`src/rtl/transpose_pkg.sv`:
```
// transpose_pkg: counter-width helper, element type and bank count shared by the transposer.
// Defining TRANSPOSE_PINGPONG_EN selects two banks; otherwise a single bank is built.
package transpose_pkg;
   localparam int N_BITS_DEFAULT = 32;
   typedef logic signed [N_BITS_DEFAULT-1:0] elem_t;
`ifdef TRANSPOSE_PINGPONG_EN
   localparam int NUM_BANKS = 2;
`else
   localparam int NUM_BANKS = 1;
`endif
   function automatic int cnt_w(input int n);
      return (n > 1) ? $clog2(n) : 1;
   endfunction
endpackage

```
`src/rtl/transpose_bank.sv`:
```
// transpose_bank: one SIZE_A x SIZE_B element store with a clocked write port and a combinational read port.
module transpose_bank
   import transpose_pkg::*;
#(
   parameter int SIZE_A = 8,
   parameter int SIZE_B = 8,
   parameter int N_BITS = 32
) (
   input  logic                        clk,
   input  logic                        we,
   input  logic [cnt_w(SIZE_A)-1:0]    wr_row,
   input  logic [cnt_w(SIZE_B)-1:0]    wr_col,
   input  logic signed [N_BITS-1:0]    wr_data,
   input  logic [cnt_w(SIZE_A)-1:0]    rd_row,
   input  logic [cnt_w(SIZE_B)-1:0]    rd_col,
   output logic signed [N_BITS-1:0]    rd_data
);
   logic signed [N_BITS-1:0] mem [SIZE_A][SIZE_B];

   always_ff @(posedge clk)
      if (we) mem[wr_row][wr_col] <= wr_data;

   assign rd_data = mem[rd_row][rd_col];
endmodule

```
`src/rtl/transpose_stream.sv`:
```
// transpose_stream: element-serial SIZE_A x SIZE_B matrix transposer over valid/ready streams.
// Define TRANSPOSE_PINGPONG_EN for two banks so one matrix loads while the previous one drains.
module transpose_stream
   import transpose_pkg::*;
#(
   parameter int SIZE_A = 8,
   parameter int SIZE_B = 8,
   parameter int N_BITS = 32
) (
   input  logic                     clk,
   input  logic                     reset,
   input  logic signed [N_BITS-1:0] in_data,
   input  logic                     in_valid,
   output logic                     in_ready,
   output logic signed [N_BITS-1:0] out_data,
   output logic                     out_valid,
   input  logic                     out_ready,
   output logic                     out_last,
   output logic                     mat_done
);
   localparam int RW = cnt_w(SIZE_A);
   localparam int CW = cnt_w(SIZE_B);
   localparam logic [RW-1:0] R_MAX = RW'(SIZE_A - 1);
   localparam logic [CW-1:0] C_MAX = CW'(SIZE_B - 1);

   logic [RW-1:0]            wr_r, rd_j;
   logic [CW-1:0]            wr_c, rd_i;
   logic [NUM_BANKS-1:0]     full;
   logic                     wr_bank, rd_bank;
   logic                     wr_acc, wr_last, rd_acc, rd_last;
   logic signed [N_BITS-1:0] rd_data [NUM_BANKS];

   assign in_ready  = !full[wr_bank];
   assign wr_acc    = in_valid && in_ready;
   assign wr_last   = wr_acc && wr_r == R_MAX && wr_c == C_MAX;
   assign out_valid = full[rd_bank];
   assign out_last  = out_valid && rd_i == C_MAX && rd_j == R_MAX;
   assign rd_acc    = out_valid && out_ready;
   assign rd_last   = rd_acc && out_last;
   assign out_data  = out_valid ? rd_data[rd_bank] : '0;

   // read walks the stored matrix column by column: rd_j (input row) is the fast index
   always_ff @(posedge clk or posedge reset)
      if (reset) begin
         wr_r     <= '0;
         wr_c     <= '0;
         rd_i     <= '0;
         rd_j     <= '0;
         full     <= '0;
         mat_done <= 1'b0;
      end else begin
         if (wr_acc) begin
            wr_c <= (wr_c == C_MAX) ? '0 : wr_c + 1'b1;
            if (wr_c == C_MAX) wr_r <= (wr_r == R_MAX) ? '0 : wr_r + 1'b1;
         end
         if (rd_acc) begin
            rd_j <= (rd_j == R_MAX) ? '0 : rd_j + 1'b1;
            if (rd_j == R_MAX) rd_i <= (rd_i == C_MAX) ? '0 : rd_i + 1'b1;
         end
         for (int b = 0; b < NUM_BANKS; b++) begin
            if (wr_last && wr_bank == 1'(b)) full[b] <= 1'b1;
            if (rd_last && rd_bank == 1'(b)) full[b] <= 1'b0;
         end
         mat_done <= rd_last;
      end

`ifdef TRANSPOSE_PINGPONG_EN
   always_ff @(posedge clk or posedge reset)
      if (reset) begin
         wr_bank <= 1'b0;
         rd_bank <= 1'b0;
      end else begin
         if (wr_last) wr_bank <= ~wr_bank;
         if (rd_last) rd_bank <= ~rd_bank;
      end
`else
   assign wr_bank = 1'b0;
   assign rd_bank = 1'b0;
`endif

   for (genvar g = 0; g < NUM_BANKS; g++) begin : g_bank
      transpose_bank #(.SIZE_A(SIZE_A), .SIZE_B(SIZE_B), .N_BITS(N_BITS)) u_bank (
         .clk     (clk),
         .we      (wr_acc && wr_bank == 1'(g)),
         .wr_row  (wr_r),
         .wr_col  (wr_c),
         .wr_data (in_data),
         .rd_row  (rd_j),
         .rd_col  (rd_i),
         .rd_data (rd_data[g])
      );
   end
endmodule
```
`config.mk`:
```
export PLATFORM = ihp-sg13g2
export DESIGN_NAME = transpose_stream
export DESIGN_NICKNAME = d
export VERILOG_FILES = /design/src/rtl/transpose_pkg.sv /design/src/rtl/transpose_bank.sv /design/src/rtl/transpose_stream.sv
export SDC_FILE = /design/constraint.sdc
export NUM_CORES = 2
export LEC_CHECK = 0
export BUFFER_PORTS_ARGS = -buffer_cell sg13g2_buf_4
export CAP_MARGIN = 10
export CORE_MARGIN = 20
export CORE_UTILIZATION = 55
export CTS_CLUSTER_DIAMETER = 40
export DETAILED_ROUTE_END_ITERATION = 7
export PLACE_DENSITY_LB_ADDON = 0.1
export SETUP_SLACK_MARGIN = 0.1
export SLEW_MARGIN = 20
export SYNTH_ARGS = -nofsm -noshare
export SYNTH_HDL_FRONTEND = slang
export SYNTH_SLANG_ARGS = --single-unit
```
`constraint.sdc`:
```
create_clock -name clk -period 1.47 [get_ports clk]
set_input_delay 0 -clock clk [delete_from_list [all_inputs] [get_ports clk]]
set_output_delay 0 -clock clk [all_outputs]
set_load 0.01 [all_outputs]
```
==> qor.csv <==
metric,value,unit
Max VDD drop,25.2,mV
Num CTS Buffers,513,
Final Critical Period,2.34,ns
pre-CTS setup slack,-0.823,ns
Main synth FF type,dfrbpq_1,
root buffer cell,buf_16,
H-tree lvl count,6,
ranking of synthesized cells by area,"dfrbpq_1, mux2_1, mux4_1, buf_8, a221oi_1",
Power Total,213,mW
Max Clock Freq,427,MHz
layout net count,10177,
worst skew pair latency,0.48,ns
Critical Path RT,1.47,ns
Startpoint Class,flop,
Metal2 GRT Util,29.7,%
final setup violation count,33,
"Slew Viols, Final",0,
"Seq/Total Area, Yosys",56.0,%
CP Cell Sequence,buf_16 > buf_2 > buf_8 > buf_16 > mux4_1 > a22oi_1 > a21o_2 > a221oi_1 > buf_4 > buf_8,
initial core utilization,55.6,%
Mapped Avg Cell Area,27.1,sq um
tap cells,0,
initial antenna violation count,3,
status,finished with violations,
IO Pins,72,
Synth area leader,dfrbpq_1,
number of max-cap violations,0,
synth warn,1,
area share of the largest cell type after synthesis,56.0,%
slowest stage cell on the critical path,a221oi_1,
detailed placement HPWL,286,mm
TritonCTS sink count,2062,
failing checks,"max-fanout violations, negative setup slack",
fillers,12333,
post-DR vias/cell,5.91,
"Cell Area, Placed",201000,sq um
Metal2 wire length,200,mm
Die Height,613,um
slew margin rel.,78.5,%
global route hottest layer,Metal2,
reg2reg end,g_bank[0].u_bank.mem[4][97]$_DFFE_PP_,
core area,324000,sq um
final WL,391,mm
TritonCTS clock tree,done,
post-synth cell types,36,
final worst path period share,159,%
cells on worst reg2reg path,9,
gr usage total,12.9,%
initial DRC count,2990,
leading cell types by count after synthesis,"mux2_1, dfrbpq_1, mux4_1",
fraction of layout cells with a size suffix above 1,18.2,%
routed vias,61971,
RSZ-0062 raised after global routing,true,
antenna-violating nets left,0,
post-route cell area,237000,sq um
#FFs+latches synth,2062,
Metal4 wire length,7.26,mm
largest net degree at the start of global routing,17,
critical-path maximum fanout,8,
Pre-Repair DR Iteration Count,5,
P per Cell Area,901,nW/um^2
Mapped Cells,6661,
n_diodes,0,
clock skew,0.0144,ns
PortBufs,71,
Critical Path Max Stage Delay,0.48,ns
vias in the first global route,67117,
DR WL/cell,37.2,um
PnR worst setup slack,-0.874,ns
worst path arrival time,2.34,ns
Clock Pin Slew Worst Setup and Hold Paths,0.02,ns
CTS Buffer Depth,4,
R2R Setup Slk,0.08,ns
Cell Rows,150,
Critical Path Start,rd_j[0]$_DFFE_PP0P_,
chip width,613,um
routability congestion estimate,0.464,
FF-to-FF Start,full$_DFFE_PP0P_,
first-pass GRT wire length,560,mm
max-fanout violation count,1,
Final Hold Vio Count,0,
global routing usage on Metal3,22.5,%
Worst Setup EP,out_data[31],
die area,376000,sq um
critical path class,flop to output pin,
Worst Tran Pin Value,0.539,ns
Remaining DRCs,0,
Syn-to-layout area delta,31.3,%
DR WL Metal3,183,mm
Metal4 Usage GRT,0.191,%
total gr overflow,0,
most common cell in the netlist,mux2_1,
Leak Pwr,7820,nW
synthesized area,180000,sq um
Worst Hold Class,primary input to flop,
setup TNS,-24.23,ns
Worst Setup End Kind,output pin,
worst min-delay path by stage:
| stage | from | end | slack [ns] | depth (start not counted) |
|---|---|---|---|---|
| 6_report | in_data[28] | g_bank[0].u_bank.mem[0][124]$_DFFE_PP_ | 0.15 | 3 |
| 5_1_grt | in_data[15] | g_bank[0].u_bank.mem[5][15]$_DFFE_PP_ | 0.009 | 3 |
| 4_1_cts | in_data[15] | g_bank[0].u_bank.mem[1][15]$_DFFE_PP_ | 0.004 | 3 |
| 3_5_place_dp | in_valid | wr_c[0]$_DFFE_PP0P_ | 0.23 | 3 |
| 3_3_place_gp | in_valid | wr_c[0]$_DFFE_PP0P_ | 0.23 | 3 |
| 2_1_floorplan | out_ready | rd_j[0]$_DFFE_PP0P_ | 0.12 | 2 |
per-layer routing:
layer   vias up  part of all wire [%]
Metal5        -                 0.099
Metal4       25                   1.9
Metal3      905                    47
Metal2    29326                    51
Metal1    31715                     -
power by group:
group	internal, mW	switching (mW)
sequential	97.0	5.23
combinational	17.3	9.59
clock	60.6	23.7
sequential cells by signal (all words and copies together), names as in the netlist:
name and cells:
full 1, rd_j 3, mat_done 1, wr_c 3
wr_r 3, rd_i 3, g_bank.u_bank.mem 2048
worst max-delay path: cells and delay by family, from the launching register on:
kind / cells / cell delay (ns)
compound gates: 3 / 0.76
buf+inv: 6 / 0.70
flops: 1 / 0.21
mux: 1 / 0.21
cell usage in the layout (no fill, tap or decap), types with 51 or more instances in the layout:
| cell | netlist | layout |
|---|---|---|
| mux2_1 | 2179 | 2175 |
| dfrbpq_1 | 2062 | 2052 |
| tiehi | 1 | 2048 |
| buf_1 | 271 | 701 |
| buf_16 | 51 | 678 |
| buf_8 | 308 | 501 |
| mux4_1 | 346 | 346 |
| nand2b_1 | 246 | 243 |
| buf_2 | 40 | 235 |
| buf_4 | 136 | 217 |
| o21ai_1 | 206 | 206 |
| a221oi_1 | 165 | 165 |
| a22oi_1 | 122 | 122 |
| inv_2 | 2 | 94 |
| a21oi_1 | 85 | 84 |
| inv_1 | 19 | 83 |
| nor2_2 | 60 | 68 |
| inv_4 | 0 | 62 |
| nor2_1 | 69 | 61 |
| nand2_1 | 57 | 55 |
| nor2b_1 | 52 | 51 |
through the flow:
step	cells	utilization, %	hold slack [ns]
2_1_floorplan	8708	-	0.119
3_3_place_gp	9396	62.0	0.228
3_5_place_dp	9401	62.1	0.229
4_1_cts	10343	71.9	0.00385
5_1_grt	10494	73.0	0.00944
6_report	10494	73.0	0.154
what timing repair did:
| action | CTS | global route |
|---|---|---|
| setup buffers | 33 | 151 |
| endpoints found under the setup margin | 992 | 1220 |
| hold buffers | 41 | 0 |
| pin swaps | 86 | 89 |
| endpoints found under the hold margin | 1333 | 0 |
| resized for setup | 217 | 250 |
final cells by class:
class | count | area, sq um | area share, %
inverters | 21 | 138 | 0.0582
clock inverters | 219 | 1690 | 0.713
multi-input cells | 3771 | 65500 | 27.7
clock buffers | 649 | 27600 | 11.6
flip-flops and latches | 2062 | 101000 | 42.7
repair buffers | 1724 | 26000 | 11.0
tie cells | 2048 | 14900 | 6.27
kinds of logic after synthesis:
group | Yosys count | synth area share [%]
other | 1 | 0.00402
flip-flops | 2062 | 56.0
buffers and inverters | 827 | 7.76
AO/OA/AOI/OAI | 627 | 3.87
XOR/XNOR | 10 | 0.0804
multiplexers | 2525 | 29.2
AND/OR/NAND/NOR | 609 | 3.09
No activity file was read; power rests on OpenSTA's default activity.
